===== src/rtl/csr_intp_ctrl_pkg.sv =====
// Shared constants, state encoding and mstatus update helpers for the
// trap/interrupt sequencer.
package csr_intp_ctrl_pkg;

  // CSR addresses
  localparam logic [11:0] CSR_MSTATUS = 12'h300;
  localparam logic [11:0] CSR_MIE     = 12'h304;
  localparam logic [11:0] CSR_MTVEC   = 12'h305;
  localparam logic [11:0] CSR_MEPC    = 12'h341;
  localparam logic [11:0] CSR_MCAUSE  = 12'h342;

  // mcause values
  localparam logic [31:0] CAUSE_ECALL  = 32'h0000_000B;
  localparam logic [31:0] CAUSE_EBREAK = 32'h0000_0003;
  localparam logic [31:0] CAUSE_EXT    = 32'h8000_000B;
  localparam logic [31:0] CAUSE_SW     = 32'h8000_0003;
  localparam logic [31:0] CAUSE_TIMER  = 32'h8000_0007;

  // mstatus / mie bit positions
  localparam int MSTATUS_MIE    = 3;
  localparam int MSTATUS_MPIE   = 7;
  localparam int MSTATUS_MPP_LO = 11;
  localparam int MSTATUS_MPP_HI = 12;
  localparam int MIE_MSIE       = 3;
  localparam int MIE_MTIE       = 7;
  localparam int MIE_MEIE       = 11;

  typedef enum logic [2:0] {
    ST_IDLE    = 3'd0,
    ST_W_EPC   = 3'd1,
    ST_W_CAUSE = 3'd2,
    ST_W_STAT  = 3'd3,
    ST_W_MRET  = 3'd4,
    ST_JUMP    = 3'd5
  } state_e;

  // Trap entry: stash MIE into MPIE, disable interrupts, MPP = machine.
  function automatic logic [31:0] trap_mstatus(input logic [31:0] i_stat);
    logic [31:0] r;
    r = i_stat;
    r[MSTATUS_MPIE] = i_stat[MSTATUS_MIE];
    r[MSTATUS_MIE]  = 1'b0;
    r[MSTATUS_MPP_HI:MSTATUS_MPP_LO] = 2'b11;
    return r;
  endfunction

  // Trap return: restore MIE from MPIE, set MPIE, MPP = machine.
  function automatic logic [31:0] mret_mstatus(input logic [31:0] i_stat);
    logic [31:0] r;
    r = i_stat;
    r[MSTATUS_MIE]  = i_stat[MSTATUS_MPIE];
    r[MSTATUS_MPIE] = 1'b1;
    r[MSTATUS_MPP_HI:MSTATUS_MPP_LO] = 2'b11;
    return r;
  endfunction

endpackage


===== src/rtl/irq_sync2.sv =====
// Two-flop level synchroniser for an asynchronous interrupt line.
module irq_sync2 (
  input  logic clk,
  input  logic rst_b,
  input  logic i_d,
  output logic o_q
);

  logic r_meta;
  logic r_sync;

  // Shift the level through two flops to resolve metastability
  always_ff @(posedge clk or negedge rst_b) begin
    if (!rst_b) begin
      r_meta <= 1'b0;
      r_sync <= 1'b0;
    end else begin
      r_meta <= i_d;
      r_sync <= r_meta;
    end
  end

  assign o_q = r_sync;

endmodule


===== src/rtl/csr_intp_ctrl.sv =====
// Trap/interrupt sequencer: on an accepted trap writes mepc, mcause and
// mstatus one per cycle, then redirects fetch to mtvec; on mret rewrites
// mstatus and redirects fetch to mepc.
module csr_intp_ctrl
  import csr_intp_ctrl_pkg::*;
#(
  parameter bit VECTORED_EN = 1'b1,
  parameter bit IRQ_SYNC    = 1'b1
) (
  input  logic        clk,
  input  logic        rst_b,
  input  logic        ext_irq,
  input  logic        sw_irq,
  input  logic        timer_irq,
  input  logic        pc_vld_exe,
  input  logic [31:0] pc_exe,
  input  logic        ecall_exe,
  input  logic        ebreak_exe,
  input  logic        mret_exe,
  input  logic [31:0] mstatus_csr,
  input  logic [31:0] mie_csr,
  input  logic [31:0] mtvec_csr,
  input  logic [31:0] mepc_csr,
  output logic        csr_wen_intp,
  output logic [11:0] csr_waddr_intp,
  output logic [31:0] csr_wdata_intp,
  output logic        intp_flush,
  output logic        intp_hold,
  output logic        intp_jump,
  output logic [31:0] intp_jump_addr
);

  state_e      r_state;
  state_e      w_state_nxt;
  logic [31:0] r_epc_q;
  logic [31:0] r_stat_q;
  logic [31:0] r_cause_q;
  logic        r_is_mret;

  logic        w_ext_irq_s;
  logic        w_ext_en;
  logic        w_sw_en;
  logic        w_tmr_en;
  logic        w_accept;
  logic [31:0] w_cause;
  logic [31:0] w_mtvec_base;
  logic [31:0] w_trap_tgt;
  logic        w_unused;

  if (IRQ_SYNC) begin : g_ext_sync
    irq_sync2 u_ext_sync (
      .clk   (clk),
      .rst_b (rst_b),
      .i_d   (ext_irq),
      .o_q   (w_ext_irq_s)
    );
  end else begin : g_ext_raw
    assign w_ext_irq_s = ext_irq;
  end

  assign w_ext_en = mstatus_csr[MSTATUS_MIE] & mie_csr[MIE_MEIE] & w_ext_irq_s;
  assign w_sw_en  = mstatus_csr[MSTATUS_MIE] & mie_csr[MIE_MSIE] & sw_irq;
  assign w_tmr_en = mstatus_csr[MSTATUS_MIE] & mie_csr[MIE_MTIE] & timer_irq;

  // Gated by rst_b so flush/hold stay low while reset is held.
  assign w_accept = rst_b & pc_vld_exe &
                    (mret_exe | ecall_exe | ebreak_exe | w_ext_en | w_sw_en | w_tmr_en);

  // Trap cause in priority order (mret is handled separately, above all of these)
  always_comb begin
    // NOTE: every combinational output gets a default first so no path leaves it unassigned, which would infer a latch.
    w_cause = CAUSE_TIMER;
    if (ecall_exe)       w_cause = CAUSE_ECALL;
    else if (ebreak_exe) w_cause = CAUSE_EBREAK;
    else if (w_ext_en)   w_cause = CAUSE_EXT;
    else if (w_sw_en)    w_cause = CAUSE_SW;
  end

  assign w_mtvec_base = {mtvec_csr[31:2], 2'b00};
  assign w_trap_tgt   = (VECTORED_EN && (mtvec_csr[1:0] == 2'b01) && r_cause_q[31])
                      ? w_mtvec_base + {25'd0, r_cause_q[4:0], 2'b00}
                      : w_mtvec_base;

  // State register
  always_ff @(posedge clk or negedge rst_b) begin
    // NOTE: sequential state uses non-blocking assignments so every flop samples pre-edge values.
    if (!rst_b) r_state <= ST_IDLE;
    else        r_state <= w_state_nxt;
  end

  // Next-state logic
  always_comb begin
    w_state_nxt = r_state;
    case (r_state)
      ST_IDLE:    if (w_accept) w_state_nxt = mret_exe ? ST_W_MRET : ST_W_EPC;
      ST_W_EPC:   w_state_nxt = ST_W_CAUSE;
      ST_W_CAUSE: w_state_nxt = ST_W_STAT;
      ST_W_STAT:  w_state_nxt = ST_JUMP;
      ST_W_MRET:  w_state_nxt = ST_JUMP;
      ST_JUMP:    w_state_nxt = ST_IDLE;
      default:    w_state_nxt = ST_IDLE;
    endcase
  end

  // Capture trap context in the accept cycle
  always_ff @(posedge clk or negedge rst_b) begin
    if (!rst_b) begin
      r_epc_q   <= '0;
      r_stat_q  <= '0;
      r_cause_q <= '0;
      r_is_mret <= 1'b0;
    end else if ((r_state == ST_IDLE) && w_accept) begin
      r_is_mret <= mret_exe;
      if (!mret_exe) begin
        r_epc_q   <= pc_exe;
        r_stat_q  <= mstatus_csr;
        r_cause_q <= w_cause;
      end
    end
  end

  // Output decode: CSR write mux, pipeline control and fetch redirect
  always_comb begin
    csr_wen_intp   = 1'b0;
    csr_waddr_intp = '0;
    csr_wdata_intp = '0;
    intp_flush     = 1'b0;
    intp_hold      = 1'b0;
    intp_jump      = 1'b0;
    intp_jump_addr = '0;
    case (r_state)
      ST_IDLE: begin
        intp_flush = w_accept;
        intp_hold  = w_accept;
      end
      ST_W_EPC: begin
        intp_hold      = 1'b1;
        csr_wen_intp   = 1'b1;
        csr_waddr_intp = CSR_MEPC;
        csr_wdata_intp = r_epc_q;
      end
      ST_W_CAUSE: begin
        intp_hold      = 1'b1;
        csr_wen_intp   = 1'b1;
        csr_waddr_intp = CSR_MCAUSE;
        csr_wdata_intp = r_cause_q;
      end
      ST_W_STAT: begin
        intp_hold      = 1'b1;
        csr_wen_intp   = 1'b1;
        csr_waddr_intp = CSR_MSTATUS;
        csr_wdata_intp = trap_mstatus(r_stat_q);
      end
      ST_W_MRET: begin
        intp_hold      = 1'b1;
        csr_wen_intp   = 1'b1;
        csr_waddr_intp = CSR_MSTATUS;
        csr_wdata_intp = mret_mstatus(mstatus_csr);
      end
      ST_JUMP: begin
        intp_hold      = 1'b1;
        intp_jump      = 1'b1;
        intp_jump_addr = r_is_mret ? {mepc_csr[31:2], 2'b00} : w_trap_tgt;
      end
      default: ;
    endcase
  end

  // Only the enable bits of mie and the word-aligned part of mepc matter here.
  assign w_unused = ^{mie_csr[31:12], mie_csr[10:8], mie_csr[6:4], mie_csr[2:0], mepc_csr[1:0]};

endmodule


===== config.mk =====
export PLATFORM = asap7
export DESIGN_NAME = csr_intp_ctrl
export DESIGN_NICKNAME = d
export VERILOG_FILES = /design/src/rtl/csr_intp_ctrl_pkg.sv /design/src/rtl/irq_sync2.sv /design/src/rtl/csr_intp_ctrl.sv
export SDC_FILE = /design/constraint.sdc
export NUM_CORES = 1
export LEC_CHECK = 0
export ABC_AREA = 1
export BUFFER_PORTS_ARGS = -buffer_cell BUFx2_ASAP7_75t_R
export CORE_MARGIN = 1.5
export CORE_UTILIZATION = 30
export CORNER = WC
export CTS_CLUSTER_DIAMETER = 5
export DETAILED_ROUTE_END_ITERATION = 10
export PLACE_DENSITY_LB_ADDON = 0.1
export SETUP_SLACK_MARGIN = 20.0
export SLEW_MARGIN = 20
export SYNTH_ARGS = -nofsm -noshare
export SYNTH_HDL_FRONTEND = slang
export SYNTH_HIERARCHICAL = 1
export SYNTH_MINIMUM_KEEP_SIZE = 0
export SYNTH_SLANG_ARGS = --single-unit
export TNS_END_PERCENT = 1

===== constraint.sdc =====
# times in ps, capacitances in fF
create_clock -name clk -period 580 [get_ports clk]
set_input_delay 116 -clock clk [delete_from_list [all_inputs] [get_ports clk]]
set_output_delay 116 -clock clk [all_outputs]
set_load 2 [all_outputs]

## Word-level counts from Yosys, hierarchy flattened

Index checks and enable logic that the tools add are counted.

- Register bits: 102

- $add $sub $neg: 1
- Bitwise logic cells: 14
- Eq/ne operators: 7
- Muxes and demuxes: 16
- Reduce and logical (&&, ||, !) cells: 7

Operators by type and width:

| kind | number |
|---|---|
| $mux W32 | 5 |
| $pmux W32 S4 | 1 |
| $add A32 B7 Y32 | 1 |
| $pmux W10 S3 | 1 |
| $pmux W3 S4 | 1 |
| $mux W3 | 3 |
| $and A1 B1 Y1 | 8 |
| $eq A3 B2 Y1 const B | 2 |
| $eq A3 B3 Y1 const B | 2 |
| $or A1 B1 Y1 | 5 |
| $reduce_or A5 Y1 | 1 |
| $mux W4 | 1 |
| $reduce_or A4 Y1 | 1 |
| $eq A3 B1 Y1 const B | 1 |
| $logic_not A3 Y1 | 1 |
| $mux W1 | 3 |
| $eq A2 B1 Y1 const B | 1 |
| $logic_and A1 B1 Y1 | 2 |
| $ne A2 B2 Y1 const B | 1 |
| $pmux W1 S2 | 1 |
| $reduce_and A2 Y1 | 1 |
| $reduce_or A2 Y1 | 1 |
| $not A1 Y1 | 1 |

## Depth between registers and ports, before layout

Gate-level depths: netlist (run 1).

- Word-level depth: 8
- Gate-level depth with buffers: 10

## Cells and area by module

Netlist (run 1), hierarchy kept.

By module, submodules not included:

| module | area an instance (um2) | cells an instance | sequential area each (um2) | times used |
|---|---|---|---|---|
| csr_intp_ctrl | 75.131 | 618 | 26.157 | 1 |
| irq_sync2 | 0.948 | 5 | 0.758 | 1 |

## Worst setup path before layout (run 1)

Ideal clock, no wire load.

- Path type: input to output
- From: in mtvec_csr[2]
- To: out intp_jump_addr[18]
- Cell stages on the path: 7
- Data required time: 464.0 ps
- Path slack: 43.6 ps
- Arrival time: 420.4 ps
- Buffers on the path: 0
- Cell sequence: OAI21x1 > NOR2x1 > OAI21x1 > NOR3x2 > NAND3x1 > XNOR2x2 > OA21x2

- Longest elaborated chain between the ends: 4

RTL lines:

| element | RTL line | text |
|---|---|---|
| start, declared | csr_intp_ctrl.sv:22 | `input logic [31:0] mtvec_csr,` |
| $add A32 B7 Y32 | csr_intp_ctrl.sv:81 | `? w_mtvec_base + {25'd0, r_cause_q[4:0], 2'b00}` |
| $mux W32 | csr_intp_ctrl.sv:81 |  |
| $mux W32 | csr_intp_ctrl.sv:163 | `intp_jump_addr = r_is_mret ? {mepc_csr[31:2], 2'b00} : w_trap_tgt;` |
| $mux W32 | csr_intp_ctrl.sv:131 | `case (r_state)` |
| end, declared | csr_intp_ctrl.sv:30 | `output logic [31:0] intp_jump_addr` |

Every way passes these cells.

## Worst setup path in the final report (run 1)

- From: reg r_cause_q[2]
- To: out intp_jump_addr[21]

- Longest elaborated chain between the ends: 4

RTL lines:

| element | RTL line | text |
|---|---|---|
| start, declared | csr_intp_ctrl.sv:37 | `logic [31:0] r_cause_q;` |
| start signal, assigned | csr_intp_ctrl.sv:117 | `r_cause_q <= w_cause;` |
| $add A32 B7 Y32 | csr_intp_ctrl.sv:81 |  |
| $mux W32 | csr_intp_ctrl.sv:81 |  |
| $mux W32 | csr_intp_ctrl.sv:163 |  |
| $mux W32 | csr_intp_ctrl.sv:131 |  |

Every way passes these cells.

==> results of run 1 <==
==> how the worst min path moves through the flow <==
| stage | startpoint | end | slack [ps] | cells past startpoint |
|---|---|---|---|---|
| 2_1_floorplan | g_ext_sync.u_ext_sync/r_meta$_DFF_PN0_ | g_ext_sync.u_ext_sync/o_q$_DFF_PN0_ | 74 | 1 |
| 3_3_place_gp | g_ext_sync.u_ext_sync/r_meta$_DFF_PN0_ | g_ext_sync.u_ext_sync/o_q$_DFF_PN0_ | 75 | 1 |
| 3_5_place_dp | g_ext_sync.u_ext_sync/r_meta$_DFF_PN0_ | g_ext_sync.u_ext_sync/o_q$_DFF_PN0_ | 75 | 1 |
| 4_1_cts | ext_irq | g_ext_sync.u_ext_sync/r_meta$_DFF_PN0_ | 12 | 1 |
| 5_1_grt | ext_irq | g_ext_sync.u_ext_sync/r_meta$_DFF_PN0_ | 8 | 1 |
| 6_report | ext_irq | g_ext_sync.u_ext_sync/r_meta$_DFF_PN0_ | 17 | 1 |
==> critical path, cell delays in order, from the launching register on <==
cell and delay (ps):
DFFASRHQNx1 110, INVx3 29, NAND2x1 23, NAND2x1 21, OAI21x1 18, BUFx6f 35, NOR3x2 38, AND3x1 51
XNOR2x2 56, AOI21x1 18, BUFx3 37
==> repair_timing <==
| action | CTS | global route |
|---|---|---|
| pin swaps | 8 | 5 |
| gates resized for setup | 30 | 10 |
| endpoints found under the setup margin | 66 | 68 |
| cloned | 0 | 0 |
| setup buffers | 3 | 3 |
==> logic make-up after synthesis <==
| family | count (synthesis) |
|---|---|
| AOI/OAI and AO/OA | 215 |
| and+or+nand+nor | 166 |
| buffers and inverters | 151 |
| DFF | 71 |
| xor gates and xnor gates | 17 |
| other | 3 |
==> report_power, final <==
group	total [mW]	switching [mW]	internal (mW)
sequential	0.236	0.0405	0.195
clock	0.0731	0.0452	0.0278
combinational	0.412	0.205	0.206
==> Yosys cell counts, drive strengths merged <==
master and instances:
XOR2 10, XNOR2 7, TIEHI 2, OA211 2
OR3 7, OR2 2, OAI21 21, OR4 1
AND4 4, AND3 25, AO221 5, TIELO 1
NAND3 5, AO32 29, OA21 28, AOI21 27
BUF 50, INV 101, NOR3 3, AND2 16
DFFASRHQN 71, AO21 103, NOR2 82, NAND2 21
==> routing by layer <==
metal | wire length, um | vias to the layer above
M2 | 875 | 3408
M4 | 224 | 116
M5 | 116 | 0
M6 | 0 | 0
M7 | 0 | -
M3 | 899 | 324
M1 | - | 2549
==> stage by stage <==
step / hold WS (ps) / setup TNS (ps) / total power, mW / instance area (um^2) / setup WS, ps
floorplan: 74.3 / 0 / 0.544 / 79.4 / 43.6
global route: 8.42 / -3306 / 0.757 / 101 / -97.1
global placement: 74.9 / -13.5 / 0.648 / 97.5 / -8.16
finish: 16.5 / -1795 / 0.721 / 101 / -69.4
detailed placement: 75.2 / -12.2 / 0.648 / 97.5 / -7.27
CTS: 12.4 / -2134 / 0.728 / 100 / -79.9
==> flip-flops by register name (all words and copies together) (netlist names) <==
signal / count
r_is_mret: 1
g_ext_sync.u_ext_sync/r_meta: 1
r_stat_q: 29
r_state: 3
g_ext_sync.u_ext_sync/o_q: 1
r_cause_q: 4
r_epc_q: 32
==> cell type report <==
| class | count | area share [%] |
|---|---|---|
| Multi-Input combinational cell | 398 | 40.8 |
| Tie cell | 80 | 3.48 |
| Clock inverter | 6 | 0.551 |
| Tap cell | 116 | 3.36 |
| Timing Repair Buffer | 253 | 19.5 |
| Clock buffer | 10 | 0.986 |
| Sequential cell | 71 | 26.8 |
| Inverter | 101 | 4.57 |
==> impl_table.tex, run 1 <==
\begin{tabular}{lr}
\hline
Metric & Value \\
\hline
\multicolumn{2}{l}{\textbf{Critical path}} \\
\quad Nature of the critical path endpoint & output port \\
\quad Highest net fanout along the worst path & 6 \\
\quad Critical Path Sink & intp\_jump\_addr[21] \\
\quad Data arrival time at the worst-slack endpoint & 533 ps \\
\quad Worst R2R Start & g\_ext\_sync.u\_ext\_sync/o\_q\$\_DFF\_PN0\_ \\
\quad Critical path required time & 464 ps \\
\quad Capture point of the worst reg-to-reg path & r\_epc\_q[5]\$\_DFFE\_PN0P\_ \\
\quad Startpoint type of the worst setup path & flip-flop \\
\quad Critical setup path kind & flip-flop to output port \\
\quad Source of the critical timing path & r\_cause\_q[2]\$\_DFFE\_PN0P\_ \\
\quad Reg2reg path depth & 10 \\
\quad Slack of the worst reg-to-reg path & 103 ps \\
\multicolumn{2}{l}{\textbf{Timing}} \\
\quad Setup repair after global routing missed its margin & true \\
\quad Share of the clock period used by the worst path & 112\% \\
\quad Time the worst path needs with I/O delays and setup & 649 ps \\
\quad Hold violation count in the final report & 0 \\
\quad Rel. slew slack & 35.9\% \\
\quad Clock tree skew after final layout & 6.97 ps \\
\quad Post-route setup slack & -69.4 ps \\
\quad Slew at the pin closest to its max-slew limit & 205 ps \\
\quad Final setup violation count & 54 \\
\quad Fmax & 1540 MHz \\
\quad Fin. max-slew vios & 0 \\
\multicolumn{2}{l}{\textbf{Floorplanning}} \\
\quad I/O pin cnt & 249 \\
\quad Total die area & 358 um\^{}2 \\
\quad Core Rows & 58 \\
\quad Die boundary height & 18.9 um \\
\quad Initial cell density of the core & 30.6\% \\
\quad Die width & 18.9 um \\
\quad Area of the core region & 249 um\^{}2 \\
\multicolumn{2}{l}{\textbf{Finish}} \\
\quad Count of fill cells added during filler insertion & 1434 \\
\quad Final non-filler cell total & 1035 \\
\quad N\_diodes & 0 \\
\quad Multi-input gate area & 41.0 um\^{}2 \\
\quad Combined flip-flop and latch cell area & 26.9 um\^{}2 \\
\quad Area growth, synth to finish & 32.2\% \\
\quad Top library cells by usage in the layout, fill and taps aside & 218 x BUFx2, 103 x AO21x1, 92 x INVx1 \\
\quad Net count of the finished layout & 1083 \\
\quad Final Core Density & 40.4\% \\
\quad Commonest non-fill, non-tap cell in the layout & BUFx2 \\
\quad Fraction of layout cells with a size suffix above 1 & 38.8\% \\
\multicolumn{2}{l}{\textbf{Routing}} \\
\quad DRC violation total after the first TritonRoute iteration & 105 \\
\quad Post-detailed-route count of antenna-violating nets & 0 \\
\quad First-pass iteration count of the detailed router & 3 \\
\quad Average wire per standard cell & 2.04 um \\
\quad Via density per instance & 6.18 \\
\quad Total wirelength of the detailed-routed design & 2.12 mm \\
\quad Via Count & 6397 \\
\quad Post-route DRC violation count & 0 \\
\multicolumn{2}{l}{\textbf{Yosys}} \\
\quad Flop and latch count out of synthesis & 71 \\
\quad Synthesized cell area & 76.1 um\^{}2 \\
\quad XOR/XNOR share of the synthesized area & 3.62\% \\
\quad Share of the synthesized area in the top cell type & 35.4\% \\
\quad Cells after synthesis & 623 \\
\quad Cell accounting for the most synthesized area & DFFASRHQNx1 \\
\quad Ys Warns & 33 \\
\quad Arithmetic-cell share of the synthesized area counting full adders, half adders and majority gates & 0\% \\
\quad Area share of and/or/nand/nor cells after synthesis & 21.1\% \\
\quad Proportion of synthesized chip area in sequential cells & 35.4\% \\
\quad Avg Cell Area, Syn & 0.122 um\^{}2 \\
\quad Synth top area cells & DFFASRHQNx1 35\%, AO21x1 12\%, NOR2x1 9.3\%, INVx1 5.6\%, AO32x1 4.4\% \\
\quad Compound-gate portion of the synthesized area & 28.7\% \\
\quad Dominant combinational cell family by area after synthesis & compound AO/OA/AOI/OAI gates \\
\quad Count of unique library cells instantiated by Yosys & 38 \\
\multicolumn{2}{l}{\textbf{Global route}} \\
\quad First-pass GRT wire length & 3.23 mm \\
\quad Vias in the first global route & 5887 \\
\quad Leftover overflow at the end of global routing & 0 \\
\quad Fraction of M3 tracks used by global routing & 12.3\% \\
\quad Routing usage on M2 & 15.9\% \\
\quad Pin count of the biggest net entering global routing & 51 \\
\quad GR Layer Usage M4 & 3.61\% \\
\quad Top Usage Layer GRT & M2 \\
\quad GRT Util Overall & 6.96\% \\
\multicolumn{2}{l}{\textbf{Run status}} \\
\quad Result of the run & finished, violations left \\
\quad Violations in the final reports & setup timing \\
\multicolumn{2}{l}{\textbf{Pwr}} \\
\quad Leakage power figure & 1070 nW \\
\quad PD cells & 7170 nW/um\^{}2 \\
\quad Worst IR drop on VDD & 0.00219 V \\
\multicolumn{2}{l}{\textbf{CTS}} \\
\quad Total clock buffers created by CTS & 9 \\
\quad TritonCTS clock tree & built \\
\quad CTS sink cnt & 71 \\
\quad H-tree levels & 3 \\
\quad Maximum number of buffers from clock root to sink & 2 \\
\quad Clock insertion delay at the later pin of the skew report & 94 ps \\
\quad Master cell of the clock root buffer & BUFx4 \\
\quad Clk slew on worst S/H paths & 39 ps \\
\quad CTS hold repair buffers & 0 \\
\multicolumn{2}{l}{\textbf{Job}} \\
\quad Max capacitance violation total & 0 \\
\multicolumn{2}{l}{\textbf{Placement}} \\
\quad DPL Wire Length & 1.66 mm \\
\quad \# port buffers & 206 \\
\quad GPL Wtd Cong & 0.539 \\
\quad Cell Count Post-Placement & 1013 \\
\multicolumn{2}{l}{\textbf{Min path}} \\
\quad Worst min-delay path class & input pin to flip-flop \\
\hline
\end{tabular}
Note: power is estimated with default switching activity, not from simulation.
==> run 2: changes to the inputs <==
--- a/config.mk
+++ b/config.mk
@@ -7,6 +7,8 @@
 export LEC_CHECK = 0
 export ABC_AREA = 1
 export BUFFER_PORTS_ARGS = -buffer_cell BUFx2_ASAP7_75t_R
+export CELL_PAD_IN_SITES_DETAIL_PLACEMENT = 0
+export CELL_PAD_IN_SITES_GLOBAL_PLACEMENT = 1
 export CORE_MARGIN = 1.5
 export CORE_UTILIZATION = 30
 export CORNER = WC
==> impl_table.tex, run 2 (synthesized netlist as in run 1, its figures left out) <==
\begin{tabular}{lr}
\hline
Metric & Value \\
\hline
\multicolumn{2}{l}{\textbf{Run status}} \\
\quad Result of the run & finished, violations left \\
\quad Violations in the final reports & setup timing \\
\multicolumn{2}{l}{\textbf{Timing}} \\
\quad Final setup violation count & 27 \\
\quad Slew at the pin closest to its max-slew limit & 193 ps \\
\quad Hold violation count in the final report & 0 \\
\quad Post-route setup slack & -71.6 ps \\
\quad Share of the clock period used by the worst path & 112\% \\
\quad Fin. max-slew vios & 0 \\
\quad Time the worst path needs with I/O delays and setup & 652 ps \\
\quad Rel. slew slack & 39.8\% \\
\quad Clock tree skew after final layout & 6.75 ps \\
\quad Fmax & 1530 MHz \\
\quad Setup repair after global routing missed its margin & true \\
\multicolumn{2}{l}{\textbf{Routing}} \\
\quad First-pass iteration count of the detailed router & 3 \\
\quad M4 wirelength from detailed routing & 189 um \\
\quad Post-route DRC violation count & 0 \\
\quad Length of routed wiring on M2 & 905 um \\
\quad Via density per instance & 6.31 \\
\quad DRC violation total after the first TritonRoute iteration & 158 \\
\quad Post-detailed-route count of antenna-violating nets & 0 \\
\quad Total wirelength of the detailed-routed design & 2.17 mm \\
\quad Average wire per standard cell & 2.10 um \\
\quad Via Count & 6524 \\
\quad Total M3 wirelength after detailed routing & 947 um \\
\multicolumn{2}{l}{\textbf{Finish}} \\
\quad Most flops, register & r\_epc\_q \\
\quad Count of fill cells added during filler insertion & 1365 \\
\quad Max reg flops & 32 \\
\quad Top library cells by usage in the layout, fill and taps aside & 211 x BUFx2, 103 x AO21x1, 91 x INVx1 \\
\quad Multi-input gate area & 41.1 um\^{}2 \\
\quad Area growth, synth to finish & 32.9\% \\
\quad Commonest non-fill, non-tap cell in the layout & BUFx2 \\
\quad Largest registers & r\_epc\_q x32, r\_stat\_q x29, r\_cause\_q x4 \\
\quad Net count of the finished layout & 1082 \\
\quad N\_diodes & 0 \\
\quad Combined flip-flop and latch cell area & 26.9 um\^{}2 \\
\quad Final Core Density & 40.7\% \\
\quad Fraction of layout cells with a size suffix above 1 & 39.0\% \\
\multicolumn{2}{l}{\textbf{Global route}} \\
\quad Top Usage Layer GRT & M2 \\
\quad Fraction of M3 tracks used by global routing & 13.0\% \\
\quad GR Layer Usage M4 & 2.74\% \\
\quad First-pass GRT wire length & 3.37 mm \\
\quad Routing usage on M2 & 16.9\% \\
\quad Vias in the first global route & 6198 \\
\quad Leftover overflow at the end of global routing & 0 \\
\quad Pin count of the biggest net entering global routing & 72 \\
\quad GRT Util Overall & 7.22\% \\
\multicolumn{2}{l}{\textbf{Pwr}} \\
\quad PnR Total Power & 0.732 mW \\
\quad Leakage power figure & 1100 nW \\
\quad PD cells & 7240 nW/um\^{}2 \\
\quad Worst IR drop on VDD & 0.00195 V \\
\multicolumn{2}{l}{\textbf{Critical path}} \\
\quad Critical path required time & 464 ps \\
\quad Most frequent cell on the critical path & NAND2x1 \\
\quad Data arrival time at the worst-slack endpoint & 536 ps \\
\quad Nature of the critical path endpoint & output port \\
\quad Reg2reg path depth & 9 \\
\quad Critical setup path kind & flip-flop to output port \\
\quad Capture point of the worst reg-to-reg path & r\_epc\_q[20]\$\_DFFE\_PN0P\_ \\
\quad Startpoint type of the worst setup path & flip-flop \\
\quad Cells traversed along the worst timing path & INVx2, NAND2x1, NAND2x1, OAI21x1, BUFx6f, NOR3x2, AND3x1, XNOR2x2, AOI21x1, BUFx3 \\
\quad Worst stage delay on the critical path & 108 ps \\
\quad Family with the most delay on the worst path & simple AND/OR/NAND/NOR gates \\
\quad Worst R2R Start & g\_ext\_sync.u\_ext\_sync/o\_q\$\_DFF\_PN0\_ \\
\quad Number of buffers and inverters on the critical path & 3 \\
\quad Master of the slowest instance on the critical path & DFFASRHQNx1 \\
\quad Slack of the worst reg-to-reg path & 100 ps \\
\quad Highest net fanout along the worst path & 6 \\
\multicolumn{2}{l}{\textbf{Floorplanning}} \\
\quad Die boundary height & 18.9 um \\
\quad Total die area & 358 um\^{}2 \\
\quad Initial cell density of the core & 30.6\% \\
\quad I/O pin cnt & 249 \\
\quad Core Rows & 58 \\
\quad Die width & 18.9 um \\
\quad Area of the core region & 249 um\^{}2 \\
\multicolumn{2}{l}{\textbf{Job}} \\
\quad Max capacitance violation total & 0 \\
\multicolumn{2}{l}{\textbf{Min path}} \\
\quad Hold path endpoint & g\_ext\_sync.u\_ext\_sync/r\_meta\$\_DFF\_PN0\_ \\
\quad HP Start & ext\_irq \\
\quad Cells on Worst Hold Path & 1 \\
\quad Worst min-delay path class & input pin to flip-flop \\
\multicolumn{2}{l}{\textbf{CTS}} \\
\quad Clock insertion delay at the later pin of the skew report & 95 ps \\
\quad Clk slew on worst S/H paths & 39 ps \\
\quad Total clock buffers created by CTS & 9 \\
\quad H-tree levels & 3 \\
\quad Maximum number of buffers from clock root to sink & 2 \\
\quad CTS sink cnt & 71 \\
\quad Master cell of the clock root buffer & BUFx4 \\
\quad TritonCTS clock tree & built \\
\multicolumn{2}{l}{\textbf{Placement}} \\
\quad \# port buffers & 206 \\
\quad DPL Wire Length & 1.69 mm \\
\quad GPL Wtd Cong & 0.523 \\
\hline
\end{tabular}
run 2: cell types whose count changed in the layout (fill, tap and decap cells not counted), sizes merged:
cell  delta
BUF      -1
run 2: worst max path at each step:
stage                              from                  to  cells after the start
4_1_cts        r_cause_q[2]$_DFFE_PN0P_  intp_jump_addr[27]                     11
6_report       r_cause_q[3]$_DFFE_PN0P_  intp_jump_addr[19]                     10
3_3_place_gp               mtvec_csr[3]  intp_jump_addr[10]                     11
3_5_place_dp               mtvec_csr[3]  intp_jump_addr[10]                     11
2_1_floorplan              mtvec_csr[2]  intp_jump_addr[18]                      7
5_1_grt        r_cause_q[2]$_DFFE_PN0P_  intp_jump_addr[19]                     10
run 2: area by class of cell:
type	instances	share of cell area, %
Clock buffer	10	1.08
Clock inverter	6	0.533
Inverter	101	4.57
Multi-Input combinational cell	398	40.6
Sequential cell	71	26.6
Tap cell	116	3.34
Tie cell	80	3.46
Timing Repair Buffer	252	19.8
run 2: what timing repair did:
item	4_1_cts	5_1_grt
pin swaps	11	7
setup endpoints to repair	66	67
endpoints found under the hold margin	0	0
setup buffers	6	2
hold buffers	0	0
resized for setup	41	16
run 2: power breakdown:
part           internal, mW  switching (mW)  leakage, nW
registers             0.195          0.0413          171
logic                 0.210           0.208          898
clock network        0.0309          0.0453         27.0
run 2: per-layer routing:
metal  vias to the layer above  share of wire, %
M1                        2546                 -
M2                        3470                42
M3                         393                44
M4                         115               8.7
M5                           0               5.9
M6                           0                 0
M7                           -                 0
run 2: stage by stage:
stage	TNS, ps	hold WS [ps]	instance area (um^2)	setup slack (ps)	std cells
4_1_cts	-1725	13.4	101	-78.4	1032
6_report	-1569	16.2	101	-71.6	1034
3_3_place_gp	-8.50	75.5	97.4	-6.83	1010
3_5_place_dp	-18.5	76.9	97.4	-7.39	1010
5_1_grt	-2691	7.29	101	-98.0	1034
2_1_floorplan	0	74.3	79.4	43.6	700
==> run 3: changes to the inputs <==
--- a/config.mk
+++ b/config.mk
@@ -12,9 +12,11 @@
 export CORE_MARGIN = 1.5
 export CORE_UTILIZATION = 30
 export CORNER = WC
+export CTS_BUF_LIST = BUFx4_ASAP7_75t_R BUFx8_ASAP7_75t_R
 export CTS_CLUSTER_DIAMETER = 5
 export DETAILED_ROUTE_END_ITERATION = 10
 export PLACE_DENSITY_LB_ADDON = 0.1
+export RECOVER_POWER = 100
 export SETUP_SLACK_MARGIN = 20.0
 export SLEW_MARGIN = 20
 export SYNTH_ARGS = -nofsm -noshare
==> impl_table.tex, run 3 (synthesized netlist as in run 1, its figures left out) <==
\begin{tabular}{lr}
\hline
Metric & Value \\
\hline
\multicolumn{2}{l}{\textbf{Routing}} \\
\quad Total wirelength of the detailed-routed design & 2.17 mm \\
\quad M4 wirelength from detailed routing & 190 um \\
\quad Total M3 wirelength after detailed routing & 947 um \\
\quad Average wire per standard cell & 2.10 um \\
\quad Post-route DRC violation count & 0 \\
\quad Post-detailed-route count of antenna-violating nets & 0 \\
\quad Length of routed wiring on M2 & 907 um \\
\quad Via density per instance & 6.31 \\
\quad Via Count & 6528 \\
\quad First-pass iteration count of the detailed router & 3 \\
\quad DRC violation total after the first TritonRoute iteration & 147 \\
\multicolumn{2}{l}{\textbf{CTS}} \\
\quad Clock insertion delay at the later pin of the skew report & 95 ps \\
\quad Total clock buffers created by CTS & 9 \\
\quad CTS sink cnt & 71 \\
\quad H-tree levels & 3 \\
\quad TritonCTS clock tree & built \\
\quad Maximum number of buffers from clock root to sink & 2 \\
\quad Clk slew on worst S/H paths & 39 ps \\
\quad Master cell of the clock root buffer & BUFx4 \\
\multicolumn{2}{l}{\textbf{Pwr}} \\
\quad Worst IR drop on VDD & 0.00194 V \\
\quad Leakage power figure & 1070 nW \\
\quad PnR Total Power & 0.729 mW \\
\quad PD cells & 7250 nW/um\^{}2 \\
\multicolumn{2}{l}{\textbf{Timing}} \\
\quad Fin. max-slew vios & 72 \\
\quad Time the worst path needs with I/O delays and setup & 652 ps \\
\quad Fmax & 1530 MHz \\
\quad Setup repair after global routing missed its margin & true \\
\quad Final setup violation count & 44 \\
\quad Clock tree skew after final layout & 6.79 ps \\
\quad Rel. slew slack & -55.5\% \\
\quad Slew at the pin closest to its max-slew limit & 497 ps \\
\quad Post-route setup slack & -72.0 ps \\
\quad Share of the clock period used by the worst path & 112\% \\
\quad Hold violation count in the final report & 0 \\
\multicolumn{2}{l}{\textbf{Min path}} \\
\quad Cells on Worst Hold Path & 1 \\
\quad HP Start & ext\_irq \\
\quad Hold path endpoint & g\_ext\_sync.u\_ext\_sync/r\_meta\$\_DFF\_PN0\_ \\
\quad Worst min-delay path class & input pin to flip-flop \\
\multicolumn{2}{l}{\textbf{Placement}} \\
\quad Pre-CTS setup slack & -7.39 ps \\
\quad \# port buffers & 206 \\
\quad DPL Wire Length & 1.69 mm \\
\quad GPL Wtd Cong & 0.523 \\
\multicolumn{2}{l}{\textbf{Run status}} \\
\quad Violations in the final reports & slew limit, setup timing \\
\quad Result of the run & finished, violations left \\
\multicolumn{2}{l}{\textbf{Finish}} \\
\quad Net count of the finished layout & 1082 \\
\quad Commonest non-fill, non-tap cell in the layout & BUFx2 \\
\quad Top library cells by usage in the layout, fill and taps aside & 214 x BUFx2, 103 x AO21x1, 92 x INVx1 \\
\quad Largest registers & r\_epc\_q x32, r\_stat\_q x29, r\_cause\_q x4 \\
\quad Max reg flops & 32 \\
\quad Final Core Density & 40.5\% \\
\quad Most flops, register & r\_epc\_q \\
\quad Area growth, synth to finish & 32.2\% \\
\quad Fraction of layout cells with a size suffix above 1 & 38.7\% \\
\quad N\_diodes & 0 \\
\multicolumn{2}{l}{\textbf{Floorplanning}} \\
\quad Die width & 18.9 um \\
\quad Die boundary height & 18.9 um \\
\quad Initial cell density of the core & 30.6\% \\
\quad Total die area & 358 um\^{}2 \\
\quad Core Rows & 58 \\
\quad Area of the core region & 249 um\^{}2 \\
\quad I/O pin cnt & 249 \\
\multicolumn{2}{l}{\textbf{Critical path}} \\
\quad Worst R2R Start & g\_ext\_sync.u\_ext\_sync/o\_q\$\_DFF\_PN0\_ \\
\quad Nature of the critical path endpoint & output port \\
\quad Reg2reg path depth & 9 \\
\quad Startpoint type of the worst setup path & flip-flop \\
\quad Critical path required time & 464 ps \\
\quad Data arrival time at the worst-slack endpoint & 536 ps \\
\quad Critical setup path kind & flip-flop to output port \\
\quad Slack of the worst reg-to-reg path & 50 ps \\
\quad Highest net fanout along the worst path & 6 \\
\quad Capture point of the worst reg-to-reg path & r\_epc\_q[20]\$\_DFFE\_PN0P\_ \\
\multicolumn{2}{l}{\textbf{Global route}} \\
\quad Routing usage on M2 & 16.9\% \\
\quad Vias in the first global route & 6198 \\
\quad Leftover overflow at the end of global routing & 0 \\
\quad Pin count of the biggest net entering global routing & 72 \\
\quad First-pass GRT wire length & 3.37 mm \\
\quad GRT Util Overall & 7.22\% \\
\quad Fraction of M3 tracks used by global routing & 13.0\% \\
\quad GR Layer Usage M4 & 2.74\% \\
\quad Top Usage Layer GRT & M2 \\
\multicolumn{2}{l}{\textbf{Job}} \\
\quad Max capacitance violation total & 0 \\
\hline
\end{tabular}
run 3: final cells by class:
cell class	count	area, um^2
flip-flops and latches	71	26.9
inverters	101	4.61
tie cells	80	3.50
well taps	116	3.38
clock buffers	10	1.09
fillers	1371	148
repair buffers	252	19.6
multi-input cells	398	41.0
clock inverters	6	0.539
run 3: critical path, cell delays in order (launching register included):
cell and delay, ps:
DFFASRHQNx1 108, INVx2 29, NAND2x1 22, NAND2x1 24, OAI21x1 18, BUFx6f 35
NOR3x2 39, AND3x1 50, XNOR2x2 56, AOI21x1 18, BUFx3 37
run 3: power breakdown:
part           internal (mW)  switching (mW)  total [mW]
clock network         0.0309          0.0453      0.0763
registers              0.195          0.0413       0.237
logic                  0.208           0.208       0.416
run 3: how the worst max path moves through the flow:
stage          slack (ps)                 end                     start  cells after the start
2_1_floorplan          44  intp_jump_addr[18]              mtvec_csr[2]                      7
3_3_place_gp           -7  intp_jump_addr[10]              mtvec_csr[3]                     11
3_5_place_dp           -7  intp_jump_addr[10]              mtvec_csr[3]                     11
4_1_cts               -78  intp_jump_addr[27]  r_cause_q[2]$_DFFE_PN0P_                     11
5_1_grt               -98  intp_jump_addr[19]  r_cause_q[2]$_DFFE_PN0P_                     10
6_report              -72  intp_jump_addr[19]  r_cause_q[3]$_DFFE_PN0P_                     10
run 3: per-layer routing:
layer / vias to the layer above / part of all wire [%]
M7: - / 0
M6: 0 / 0
M5: 0 / 5.9
M4: 114 / 8.7
M3: 398 / 44
M2: 3470 / 42
M1: 2546 / -
run 3: stage by stage:
| step | instances | area (um^2) | hold slack [ps] | TNS, ps |
|---|---|---|---|---|
| floorplan | 700 | 79.4 | 74.3 | 0 |
| global placement | 1010 | 97.4 | 75.5 | -8.50 |
| detailed placement | 1010 | 97.4 | 76.9 | -18.5 |
| CTS | 1032 | 101 | 13.4 | -1725 |
| global route | 1034 | 101 | 7.29 | -3313 |
| finish | 1034 | 101 | 16.3 | -1820 |
run 3: what timing repair did:
action | 4_1_cts | 5_1_grt
endpoints found under the setup margin | 66 | 67
hold buffers | 0 | 0
gates resized for setup | 41 | 16
setup buffers | 6 | 2
pin swaps | 11 | 7
gates cloned | 0 | 0
